File: config.mk
export PLATFORM = ihp-sg13g2
export DESIGN_NAME = regfile_scan_port
export DESIGN_NICKNAME = d
export VERILOG_FILES = /design/src/rtl/regfile_scan_port_pkg.sv /design/src/rtl/regfile_scan_port.sv
export SDC_FILE = /design/constraint.sdc
export NUM_CORES = 1
export LEC_CHECK = 0
export BUFFER_PORTS_ARGS = -buffer_cell sg13g2_buf_4
export CAP_MARGIN = 20
export CORE_MARGIN = 22
export CORE_UTILIZATION = 30
export CTS_BUF_LIST = sg13g2_buf_16
export CTS_CLUSTER_SIZE = 5
export DETAILED_ROUTE_END_ITERATION = 8
export SLEW_MARGIN = 10
export SYNTH_ARGS = -nofsm -noshare
export SYNTH_HDL_FRONTEND = slang
export SYNTH_SLANG_ARGS = --single-unit
export TNS_END_PERCENT = 20
File: constraint.sdc
create_clock -name clk -period 1.2 [get_ports clk]
set_input_delay 0.12 -clock clk [delete_from_list [all_inputs] [get_ports clk]]
set_output_delay 0.12 -clock clk [all_outputs]
set_load 0.005 [all_outputs]
File: src/rtl/regfile_scan_port_pkg.sv
// Purpose : shared FSM encoding and sizing helper for the register-file scan bridge.
// Latency : n/a (types and constants only).
// Backpr. : n/a.
package regfile_scan_port_pkg;

   typedef enum logic [1:0] {
      ST_IDLE = 2'd0,
      ST_SCAN = 2'd1,
      ST_DONE = 2'd2
   } state_t;

   // Scan cycles needed to move one register through the NSHIFT-wide port.
   function automatic int byte_cycles(input int reg_bits, input int nshift);
      return reg_bits / nshift;
   endfunction

endpackage

File: src/rtl/regfile_scan_port.sv
// Purpose : parallel read/write (narrow or register-pair) bridge onto the bit-serial regfile scan port.
// Latency : accept -> rsp_valid = REG_BITS/NSHIFT+1 cycles narrow, 2*REG_BITS/NSHIFT+1 wide.
// Backpr. : one request in flight; req_ready is low in SCAN and DONE, next accept the cycle after DONE.
//
// Ports:
//   clk, reset_n                       clock, async active-low reset
//   req_valid/req_ready                request handshake
//   req_write, req_wide, req_index, req_wdata   request fields (wide = index, then index^1)
//   rsp_valid, rsp_rdata               completion pulse and result (held until next accept)
//   reg_index, do_scan, scan_in, bit_index      drive the regfile scan port
//   scan_out                           data returned by the regfile scan port
//
// Build option: define REGFILE_SCAN_PORT_XCHG_EN to make writes return the previous
// register contents (atomic exchange); otherwise writes return zero.
module regfile_scan_port
   import regfile_scan_port_pkg::*;
#(
   parameter int LOG2_NR  = 4,
   parameter int REG_BITS = 8,
   parameter int NSHIFT   = 2
) (
   input  logic                                  clk,
   input  logic                                  reset_n,
   input  logic                                  req_valid,
   output logic                                  req_ready,
   input  logic                                  req_write,
   input  logic                                  req_wide,
   input  logic [LOG2_NR-1:0]                    req_index,
   input  logic [2*REG_BITS-1:0]                 req_wdata,
   output logic                                  rsp_valid,
   output logic [2*REG_BITS-1:0]                 rsp_rdata,
   output logic [LOG2_NR-1:0]                    reg_index,
   output logic                                  do_scan,
   output logic [NSHIFT-1:0]                     scan_in,
   input  logic [NSHIFT-1:0]                     scan_out,
   output logic [$clog2(2*REG_BITS/NSHIFT)-1:0]  bit_index
);

   localparam int W           = 2 * REG_BITS;
   localparam int BYTE_CYCLES = byte_cycles(REG_BITS, NSHIFT);
   localparam int CW          = $clog2(2 * BYTE_CYCLES);

   localparam logic [CW-1:0] HALF   = CW'(BYTE_CYCLES);
   localparam logic [CW-1:0] LAST_N = CW'(BYTE_CYCLES - 1);
   localparam logic [CW-1:0] LAST_W = CW'(2 * BYTE_CYCLES - 1);

   state_t               state_q, state_d;
   logic [CW-1:0]        cnt_q;
   logic                 wr_q;
   logic                 wide_q;
   logic [LOG2_NR-1:0]   idx_q;
   logic [W-1:0]         shift_q;
   logic [W-1:0]         rdata_q;
   logic [W-1:0]         result;
   logic                 accept;
   logic                 last;

   assign accept = req_valid && (state_q == ST_IDLE);
   assign last   = (cnt_q == (wide_q ? LAST_W : LAST_N));

   // ---------------- state register ----------------
   always_ff @(posedge clk or negedge reset_n) begin
      if (!reset_n) state_q <= ST_IDLE;
      else          state_q <= state_d;
   end

   // ---------------- next-state logic ----------------
   always_comb begin
      state_d = state_q;
      case (state_q)
         ST_IDLE: if (req_valid) state_d = ST_SCAN;
         ST_SCAN: if (last)      state_d = ST_DONE;
         ST_DONE:                state_d = ST_IDLE;
         default:                state_d = ST_IDLE;
      endcase
   end

   // ---------------- output logic ----------------
   always_comb begin
      req_ready = 1'b0;
      do_scan   = 1'b0;
      rsp_valid = 1'b0;
      bit_index = '0;
      reg_index = '0;
      scan_in   = '0;
      rsp_rdata = rdata_q;
      case (state_q)
         ST_IDLE: req_ready = 1'b1;
         ST_SCAN: begin
            do_scan   = 1'b1;
            bit_index = cnt_q;
            // Second half of a pair access targets the partner register.
            reg_index = (cnt_q < HALF) ? idx_q : (idx_q ^ LOG2_NR'(1));
            // Reads feed the register back to itself so it survives the scan.
            scan_in   = wr_q ? shift_q[NSHIFT-1:0] : scan_out;
         end
         ST_DONE: begin
            rsp_valid = 1'b1;
            rsp_rdata = result;
         end
         default: ;
      endcase
   end

   // ---------------- result selection ----------------
`ifdef REGFILE_SCAN_PORT_XCHG_EN
   // Old contents are collected separately so the outgoing write data never mixes in.
   logic [W-1:0] cap_q;
   logic [W-1:0] src;

   always_ff @(posedge clk or negedge reset_n) begin
      if (!reset_n)                cap_q <= '0;
      else if (accept)             cap_q <= '0;
      else if (state_q == ST_SCAN) cap_q <= {scan_out, cap_q[W-1:NSHIFT]};
   end

   assign src    = wr_q ? cap_q : shift_q;
   assign result = wide_q ? src : {{REG_BITS{1'b0}}, src[W-1:REG_BITS]};
`else
   assign result = wr_q   ? '0 :
                   wide_q ? shift_q : {{REG_BITS{1'b0}}, shift_q[W-1:REG_BITS]};
`endif

   // ---------------- datapath ----------------
   always_ff @(posedge clk or negedge reset_n) begin
      if (!reset_n) begin
         cnt_q   <= '0;
         wr_q    <= 1'b0;
         wide_q  <= 1'b0;
         idx_q   <= '0;
         shift_q <= '0;
         rdata_q <= '0;
      end else if (accept) begin
         cnt_q   <= '0;
         wr_q    <= req_write;
         wide_q  <= req_wide;
         idx_q   <= req_index;
         shift_q <= !req_write ? '0 :
                    req_wide   ? req_wdata : {{REG_BITS{1'b0}}, req_wdata[REG_BITS-1:0]};
         rdata_q <= '0;
      end else if (state_q == ST_SCAN) begin
         // LSB-first capture: after a full pass the operand sits at the top.
         shift_q <= {scan_out, shift_q[W-1:NSHIFT]};
         if (!last) cnt_q <= cnt_q + CW'(1);
      end else if (state_q == ST_DONE) begin
         rdata_q <= result;
      end
   end

endmodule
Word level (Yosys, flattened, before mapping)
Index checks and enable logic that the tools add are counted.
Word-level totals
  input bits: 27
  bits in registers: 43
  word-level logic and storage cells: 46
  output and inout bits: 28
Operators by class
  reduce and logical (&&, ||, !) cells: 5
  eq/ne operators: 7
  bitwise gates (word level): 1
  order comparisons: 1
  add/sub/neg operators: 1
  multiplexer cells: 24
Operators with widths (number)
  16-bit two-way mux: 9
  3-bit two-way mux: 5
  2-bit two-way mux: 4
  2-bit inequality test, second input constant: 4
  1-bit two-way mux: 4
  4-bit two-way mux: 1
  2-bit case mux with 2 select lines: 1
  2-bit AND reduction: 2
  3-bit by 1-bit adder with 3-bit output, second input constant: 1
  3-bit equality test: 1
  3-bit < comparator, second input constant: 1
  2-bit by 1-bit equality test with 1-bit output, second input constant: 1
  2-bit equality test, second input constant: 1
  2-bit zero test: 1
  2-bit nonzero test: 1
  1-bit logical AND: 1
  1-bit inverter: 1

Logic depth before layout (Yosys ltp)
Gate-level depths: netlist of the first run.
  depth in word-level cells: 5
  depth in mapped cells: 6

Worst setup path before layout of the first run
OpenSTA, ideal clock, no wires.
  path kind: register -> output
  start point: register state_q[0]
  end point: output port rsp_rdata[10]
  required time: 1.080 ns
  stages on the path, launching flop included: 7
  data arrival time: 0.770 ns
  path slack: 0.310 ns
  cells stage by stage: dfrbpq_1 -> nand2b_1 -> buf_4 -> nor3_2 -> buf_8 -> a22oi_1 -> inv_1
On the way
  cells in the longest elaborated chain, start to end: 2
Ends and longest elaborated chain
  from (decl): line regfile_scan_port.sv:47  | state_t state_q, state_d;
  from (signal assigned): line regfile_scan_port.sv:64  | else state_q <= state_d;
  2-bit equality test: line regfile_scan_port.sv:87  | case (state_q)
  16-bit two-way mux
  to (decl): line regfile_scan_port.sv:31  | output logic [2*REG_BITS-1:0] rsp_rdata,
No other way between the ends.

Worst setup path in the final report of the first run
  start point: register state_q[0]
  end point: output port rsp_rdata[1]
The elaborated chain is that of the path after synthesis.

==> results of run 1 <==
==> logic make-up after synthesis <==
family / Yosys count / synth area share (%)
AOI/OAI and AO/OA: 87 / 22.6
and+or+nand+nor: 58 / 13.2
buffers and inverters: 46 / 7.80
DFF: 43 / 52.7
muxes: 6 / 2.72
xor gates and xnor gates: 3 / 1.09
==> tightest hold or removal path: stages <==
cell and delay (ns):
buf_4 0.06, inv_1 0.03, o21ai_1 0.05
==> area by class of cell <==
type	count	area share (%)
timing repair buffer	90	19.9
sequential	43	38.9
inverter	29	3.01
multi-input combinational	154	30.2
clock inverter	5	0.502
clock buffer	9	7.53
==> worst paths after layout <==
kind                                    startpoint                      end  slack (ns)  cells after the start
max                         state_q[0]$_DFFE_PN0P_             rsp_rdata[1]        0.04                      6
min                                  req_wdata[11]  shift_q[11]$_DFFE_PN0P_        0.13                      3
max reg2reg                 state_q[1]$_DFFE_PN0P_   shift_q[7]$_DFFE_PN0P_        0.20                      6
min reg2reg                rdata_q[12]$_DFFE_PN0P_  rdata_q[12]$_DFFE_PN0P_        0.30                      2
max in group asynchronous                  reset_n   rdata_q[8]$_DFFE_PN0P_        0.76                      2
min in group asynchronous                  reset_n   rdata_q[9]$_DFFE_PN0P_        0.17                      1
==> per-stage QoR <==
step	instance area, um^2	util (%)	setup TNS [ns]
after floorplan	4000	-	0
after global placement	4890	37.4	0
after detailed placement	4890	37.4	0
after CTS	5370	41.1	-0.0432
after global routing	5420	41.5	-0.0307
final	5420	41.5	0
==> where the power goes <==
part / internal [W] / switching, W / total, W
clock network: 0.00110 / 0.000453 / 0.00155
registers: 0.00268 / 0.000329 / 0.00301
logic: 0.00100 / 0.000965 / 0.00196
total: 0.00478 / 0.00175 / 0.00653
==> flip-flops by register name, summed over array words and instances, names as in the netlist <==
signal	count
rdata_q	16
shift_q	16
idx_q	4
cnt_q	3
state_q	2
wide_q	1
wr_q	1
==> synth_stat cells <==
master	n
nand2_1	7
buf_4	1
buf_8	1
nand2b_1	3
nor2_2	1
a21o_1	16
and2_1	30
a21oi_1	31
o21ai_1	13
dfrbpq_1	43
inv_2	1
nor2_1	3
nand2b_2	1
xor2_1	1
mux2_1	6
nor3_2	1
a221oi_1	2
inv_1	28
nor3_1	9
nand3_1	1
xnor2_1	2
nand4_1	2
a22oi_1	25
buf_2	3
buf_1	12
==> timing repair <==
item                       in CTS  in global routing
setup endpoints to repair       9                 17
resized for setup               9                 10
setup buffers                   1                  1
pin swaps                       0                  2
==> layer usage <==
layer / vias to the layer above / part of all wire (%) / wire [um]
Metal1: 1040 / - / -
Metal2: 858 / 53 / 4740
Metal3: 40 / 44 / 3900
Metal4: 6 / 2.4 / 211
Metal5: - / 0.26 / 23
==> results.cfg, run 1 <==
[run_status]
status = finished clean

[cells_and_area]
diodes = 0
syn2layout_area_growth_pct = 35.6
regArea_um2 = 2110
layout_commonest_cell = buf_4
fill_cells = 817
final_cell_mix = buf_4 (57), dfrbpq_1 (42), inv_1 (33)
final_layout_size_suffix_gt1_share_pct = 25.8
fin_cells = 330
nNetsFinal = 354
multi_input_area_um2 = 1640

[global_route]
globalRoute.totalOverflow = 0
globalRoutemetal3Util_pct = 7.31
grt_first_pass_wirelength_mm = 13.4
grt_busiest_layer = Metal2
grtUsagemetal4_pct = 0
grt_pass1_vias = 2031
gr-usage-metal2_pct = 12.0
antenna_found_initial = 0
grt.total_usage_pct = 4.70
grt_max_degree = 9

[route]
first_pass_iters = 4
drc = 0
antenna_left = 0
wirelength_mm = 8.88
via_per_inst = 5.89
wl_per_cell_um = 26.9
vias = 1944
drt_iter0_drc = 80

[placed_design]
dp.cells = 314
dp_slack_ns = 0.0872
post-dp-hpwl_mm = 6.99
gp_congestion = 0.517
io_buffers = 54

[sta]
fanout_violations = 0
timing.final.max_slew_violations = 0
hold_viol_final = 0
rsz0062_at_grt = yes
setup_viol = 0
period_share_pct = 96.9
tightest_slew_ns = 0.229
finalClockSkew_ns = 0.00553
period_minus_slack_ns = 1.16
fin_ws_ns = 0.0370
fin_hold_ws_ns = 0.133
max_freq_mhz = 860
slew_headroom_pct = 90.9

[logic_synthesis]
synthTopCellsByArea = dfrbpq_1 (53%), a21oi_1 (7.0%), and2_1 (6.8%), a22oi_1 (6.8%), a21o_1 (5.1%)
yosys.cell_types.count = 25
ys_ff_latch = 43
yosysSeqAreaShare_pct = 52.7
postSynthNetCount = 270
syn-cell-area_um2 = 4000
avgSynthCellArea_um2 = 16.5
synth_top_area_share_pct = 52.7
yosys_warnings = 1
synth_cells = 243
synth_area_leader_cell = dfrbpq_1

[power_and_ir_drop]
leakagePower_nw = 514
power_w = 0.00653
power_density_nw_per_um2 = 1200
ir_drop_v = 0.0145

[die]
initial_core_util_pct = 30.6
taps = 0
row_count = 30
fp.dieH_um = 159
coreArea_um2 = 13100
ios = 55
chipWidth_um = 159
die_area_um2 = 25400

[worst_setup_path]
cp_common_cell = buf_4
critPathMaxStageDelay_ns = 0.20
worstSetupPathType = reg2out
cp.arrival_ns = 1.04
cp_top_family = buffers and inverters
slowest_stage = dfrbpq_2
cp-end-kind = primary output
path_max_fanout = 8
path_cells = nand2b_2 > buf_2 > buf_4 > buf_1 > a21o_1 > buf_4
worst-path-buf-inv = 4
cp.required_ns = 1.08
start_kind = flip-flop

[clock_tree]
numCtsBuffers = 9
hold_buffers = 0
htree_num_levels = 3
clock_latency_ns = 0.16
root_buffer = buf_16
cts_sinks = 43
clkTransAtPathRegs_ns = 0.02
cts_buffer_depth = 2
cts_tree = built

[run]
drv_cap = 0

[hold_path]
hold_class = in2reg
Note: power is estimated with default switching activity, not from simulation.
==> inputs of run 2 (changes only) <==
- CORE_ASPECT_RATIO: default -> 1.2
- CORE_UTILIZATION: 30 -> 37
==> run 2 against run 1 <==
Core utilization up 11 points. Register-to-register slack better by 0.05 ns. Critical path type unchanged. Clock-buffer cell count unchanged.
==> results.cfg, run 2 (synthesized netlist as in run 1, its figures left out) <==
[sta]
period_share_pct = 95.5
setup_viol = 0
fanout_violations = 0
timing.final.max_slew_violations = 0
finalClockSkew_ns = 0.00289
hold_viol_final = 0
max_freq_mhz = 872
tightest_slew_ns = 0.223
fin_ws_ns = 0.0538
fin_hold_ws_ns = 0.134
slew_headroom_pct = 91.1
rsz0062_at_grt = yes
period_minus_slack_ns = 1.15

[die]
ios = 55
taps = 0
die_area_um2 = 21900
initial_core_util_pct = 38.6
row_count = 29
fp.dieH_um = 158
coreArea_um2 = 10400
chipWidth_um = 139

[route]
wl_per_cell_um = 26.2
via_per_inst = 5.88
vias = 1939
drt_iter0_drc = 94
first_pass_iters = 4
drc = 0
wirelength_mm = 8.66
antenna_left = 0

[clock_tree]
cts_sinks = 43
numCtsBuffers = 9
htree_num_levels = 3
cts_tree = built
clock_latency_ns = 0.16
root_buffer = buf_16
clkTransAtPathRegs_ns = 0.02
cts_buffer_depth = 2
postCtsSetupBuffers = 0

[cells_and_area]
reg_top3 = rdata_q (16), shift_q (16), idx_q (4)
syn2layout_area_growth_pct = 35.1
final_layout_size_suffix_gt1_share_pct = 25.8
diodes = 0
final_area_um2 = 5400
final_cell_mix = buf_4 (56), dfrbpq_1 (41), inv_1 (33)
layout_commonest_cell = buf_4
fill_cells = 600
nNetsFinal = 354

[power_and_ir_drop]
p_seq_share_pct = 46.0
power_density_nw_per_um2 = 1210
p_comb_share_pct = 30.1
leakagePower_nw = 349
clockPowerShare_pct = 23.9
ir_drop_v = 0.00826
p_sw_share_pct = 26.3
power.internal_w = 0.00480
power.switching_w = 0.00172

[worst_setup_path]
path_cells = inv_1 > buf_1 > a21oi_1 > nor3_1 > a21o_1 > buf_4
worstSetupPathType = reg2out
critPathMaxStageDelay_ns = 0.17
start_kind = flip-flop
cp.arrival_ns = 1.03
cp-end-kind = primary output
cp.required_ns = 1.08
path_max_fanout = 6
slowest_stage = dfrbpq_1

[run]
drv_cap = 0

[placed_design]
gp_congestion = 0.528
post-dp-hpwl_mm = 6.75
place_area_um2 = 4910
io_buffers = 54
dp_slack_ns = 0.156

[global_route]
grt_first_pass_wirelength_mm = 13.2
globalRoute.totalOverflow = 0
grt.total_usage_pct = 5.55
grt_pass1_vias = 2055
antenna_found_initial = 0
grt_max_degree = 9

[hold_path]
hold_class = in2reg

[run_status]
status = finished clean
==> run 2: worst max-delay path: cells and delay by family (launching register included) <==
kind / cells / cell delay, ns
buf+inv: 3 / 0.32
compound gates: 2 / 0.22
flops: 1 / 0.17
simple gates: 1 / 0.16
==> run 2: metrics by stage <==
stage          instances  power [W]  TNS (ns)  util, %
5_1_grt              330    0.00686   -0.0580     52.1
4_1_cts              330    0.00650         0     51.7
2_1_floorplan        243    0.00403         0        -
6_report             330    0.00651         0     52.1
3_3_place_gp         316    0.00489         0     47.4
3_5_place_dp         316    0.00492         0     47.4
==> run 2: metal layers <==
metal / vias to the layer above / track usage (%) / wire length (um)
Metal1: 1040 / - / -
Metal2: 878 / 14.1 / 4820
Metal3: 21 / 8.82 / 3770
Metal4: 0 / 0 / 71
Metal5: - / 0 / 0
==> run 2: power by group through the flow <==
stage | combinational (W) | sequential, W | clock [W]
after detailed placement | 0.00191 | 0.00301 | 0
after floorplan | 0.00115 | 0.00288 | 0
after global placement | 0.00189 | 0.00300 | 0
after CTS | 0.00193 | 0.00299 | 0.00158
after global routing | 0.00219 | 0.00304 | 0.00163
final | 0.00196 | 0.00299 | 0.00156
==> run 2: final timing paths <==
check	from	slack, ns	depth (start not counted)	endpoint
worst max register to register	state_q[1]$_DFFE_PN0P_	0.25	6	shift_q[4]$_DFFE_PN0P_
worst min register to register	rdata_q[13]$_DFFE_PN0P_	0.30	2	rdata_q[13]$_DFFE_PN0P_
min in group asynchronous	reset_n	0.17	1	wr_q$_DFFE_PN0P_
worst min-delay path	req_wdata[11]	0.13	3	shift_q[11]$_DFFE_PN0P_
max in group asynchronous	reset_n	0.65	3	rdata_q[2]$_DFFE_PN0P_
worst max-delay path	wide_q$_DFFE_PN0P_	0.05	6	rsp_rdata[5]
==> run 2: final cells by class <==
cell class | count | area, um^2 | share of cell area (%)
Clock buffer | 9 | 408 | 7.56
Clock inverter | 5 | 27.2 | 0.504
Inverter | 29 | 160 | 2.96
Multi-Input combinational cell | 154 | 1620 | 30.1
Sequential cell | 43 | 2110 | 39.1
Timing Repair Buffer | 90 | 1070 | 19.9
==> run 2: what timing repair did <==
item	4_1_cts	5_1_grt
pin swaps	0	1
resized for setup	3	10
hold buffers	0	0
endpoints found under the setup margin	10	23
==> inputs of run 3 (changes only) <==
- CORE_UTILIZATION: 37 -> 25
- CTS_BUF_LIST: sg13g2_buf_16 -> default
- HOLD_SLACK_MARGIN: default -> 0.08
==> run 3 against run 2 <==
Die area rose by 33%. Non-clock buffer count increased by 29. Clock power is 61% lower. Global-route usage is 1.2 points lower. Worst hold slack worse by 0.044 ns. Critical endpoint is now rsp_rdata[10]. Clock skew increased by 0.0032 ns. Fmax fell by 1.6%. Wire length increased by 8.5%.
==> results.cfg, run 3 (synthesized netlist as in run 1, its figures left out) <==
[cells_and_area]
syn2layout_area_growth_pct = 41.6
layout_commonest_cell = buf_4
final_layout_size_suffix_gt1_share_pct = 28.1
final_cell_mix = buf_4 (64), dfrbpq_1 (40), inv_1 (33)
nNetsFinal = 383
reg_top3 = rdata_q (16), shift_q (16), idx_q (4)
diodes = 0
final_area_um2 = 5670
fin_cells = 359

[route]
via_per_inst = 5.64
antenna_left = 0
drc = 0
drt_iter0_drc = 83
vias = 2024
wirelength_mm = 9.40
first_pass_iters = 4
wl_per_cell_um = 26.2

[power_and_ir_drop]
leakagePower_nw = 665
power_density_nw_per_um2 = 1030
p_sw_share_pct = 29.1
power.switching_w = 0.00170
power.internal_w = 0.00414
p_seq_share_pct = 51.2
p_comb_share_pct = 38.4
clockPowerShare_pct = 10.3
ir_drop_v = 0.00973

[worst_setup_path]
path_max_fanout = 4
worstSetupPathType = reg2out
cp-end-kind = primary output
start_kind = flip-flop
cp.required_ns = 1.08
cp.arrival_ns = 1.05

[sta]
setup_viol = 0
tightest_slew_ns = 0.213
period_share_pct = 97.1
rsz0062_at_grt = yes
fanout_violations = 0
timing.final.max_slew_violations = 0
max_freq_mhz = 858
hold_viol_final = 0
finalClockSkew_ns = 0.00611
period_minus_slack_ns = 1.17
slew_headroom_pct = 91.5

[global_route]
grt_pass1_vias = 2115
grt_first_pass_wirelength_mm = 14.1
grt_max_degree = 9
globalRoute.totalOverflow = 0
antenna_found_initial = 0
grt.total_usage_pct = 4.40

[clock_tree]
root_buffer = buf_4
clock_latency_ns = 0.23
cts_buffer_depth = 2
htree_num_levels = 3
cts_sinks = 43
cts_tree = built
clkTransAtPathRegs_ns = 0.04
numCtsBuffers = 9

[die]
fp.dieH_um = 183
row_count = 36
coreArea_um2 = 15700
chipWidth_um = 159
initial_core_util_pct = 25.5
die_area_um2 = 29100
ios = 55
taps = 0

[placed_design]
post-dp-hpwl_mm = 7.38
place_area_um2 = 4920
io_buffers = 54
dp.cells = 315
gp_congestion = 0.515

[hold_path]
hold_class = in2reg

[run]
drv_cap = 0

[run_status]
status = finished clean
## run 3: cell types whose count changed in the layout (fill, tap and decap cells not counted), sizes merged
cell and change:
dlygate4sd3 +20, buf +9
## run 3: metal layers
layer / wire (um) / vias to the layer above / global-route usage [%] / share of wire (%)
Metal5: 46 / - / 0 / 0.49
Metal2: 5170 / 881 / 11.0 / 55
Metal4: 196 / 5 / 0.125 / 2.1
Metal1: - / 1100 / - / -
Metal3: 3990 / 38 / 7.00 / 42
## run 3: worst paths after layout
kind / from / endpoint / slack (ns) / depth (start not counted)
min in group asynchronous: reset_n / idx_q[3]$_DFFE_PN0P_ / 0.10 / 1
max in group asynchronous: reset_n / idx_q[2]$_DFFE_PN0P_ / 0.78 / 3
worst min-delay path: req_wdata[14] / shift_q[14]$_DFFE_PN0P_ / 0.09 / 3
worst max-delay path: state_q[0]$_DFFE_PN0P_ / rsp_rdata[10] / 0.03 / 6
worst max register to register: state_q[1]$_DFFE_PN0P_ / idx_q[2]$_DFFE_PN0P_ / 0.13 / 5
worst min register to register: rdata_q[8]$_DFFE_PN0P_ / rdata_q[8]$_DFFE_PN0P_ / 0.31 / 2
## run 3: power by group through the flow
stage | registers (W) | clock network, W | logic (W)
CTS | 0.00299 | 0.000617 | 0.00211
global placement | 0.00301 | 0 | 0.00193
detailed placement | 0.00302 | 0 | 0.00197
finish | 0.00299 | 0.000604 | 0.00224
floorplan | 0.00288 | 0 | 0.00115
global route | 0.00303 | 0.000664 | 0.00246
## run 3: through the flow
| stage | TNS, ns | hold WS [ns] | total power [W] | setup WS, ns | utilization (%) |
|---|---|---|---|---|---|
| after floorplan | 0 | 0.200 | 0.00403 | 0.310 | - |
| after global placement | 0 | 0.289 | 0.00494 | 0.158 | 31.4 |
| after detailed placement | 0 | 0.293 | 0.00498 | 0.0806 | 31.4 |
| after CTS | -0.175 | 0.0802 | 0.00572 | -0.0362 | 34.8 |
| after global routing | -0.196 | 0.0827 | 0.00615 | -0.0411 | 36.1 |
| final | 0 | 0.0899 | 0.00583 | 0.0350 | 36.1 |
## run 3: layout make-up
class	count	area (um^2)
clock inverters	5	27.2
clock buffers	9	131
inverters	29	163
multi-input cells	154	1670
flip-flops and latches	43	2110
repair buffers	119	1560
fillers	1005	10000
## run 3: what timing repair did
action | CTS | global route
setup buffers | 3 | 7
endpoints found under the setup margin | 22 | 22
hold buffers | 17 | 3
endpoints found under the hold margin | 17 | 3
gates resized for setup | 16 | 20
pin swaps | 5 | 8
## run 3: worst max-delay path: stages (launching register included)
cell and delay, ns:
dfrbpq_2 0.19, nand2b_2 0.12, nor3_2 0.16, buf_2 0.14, a22oi_1 0.08, inv_1 0.05
buf_4 0.09
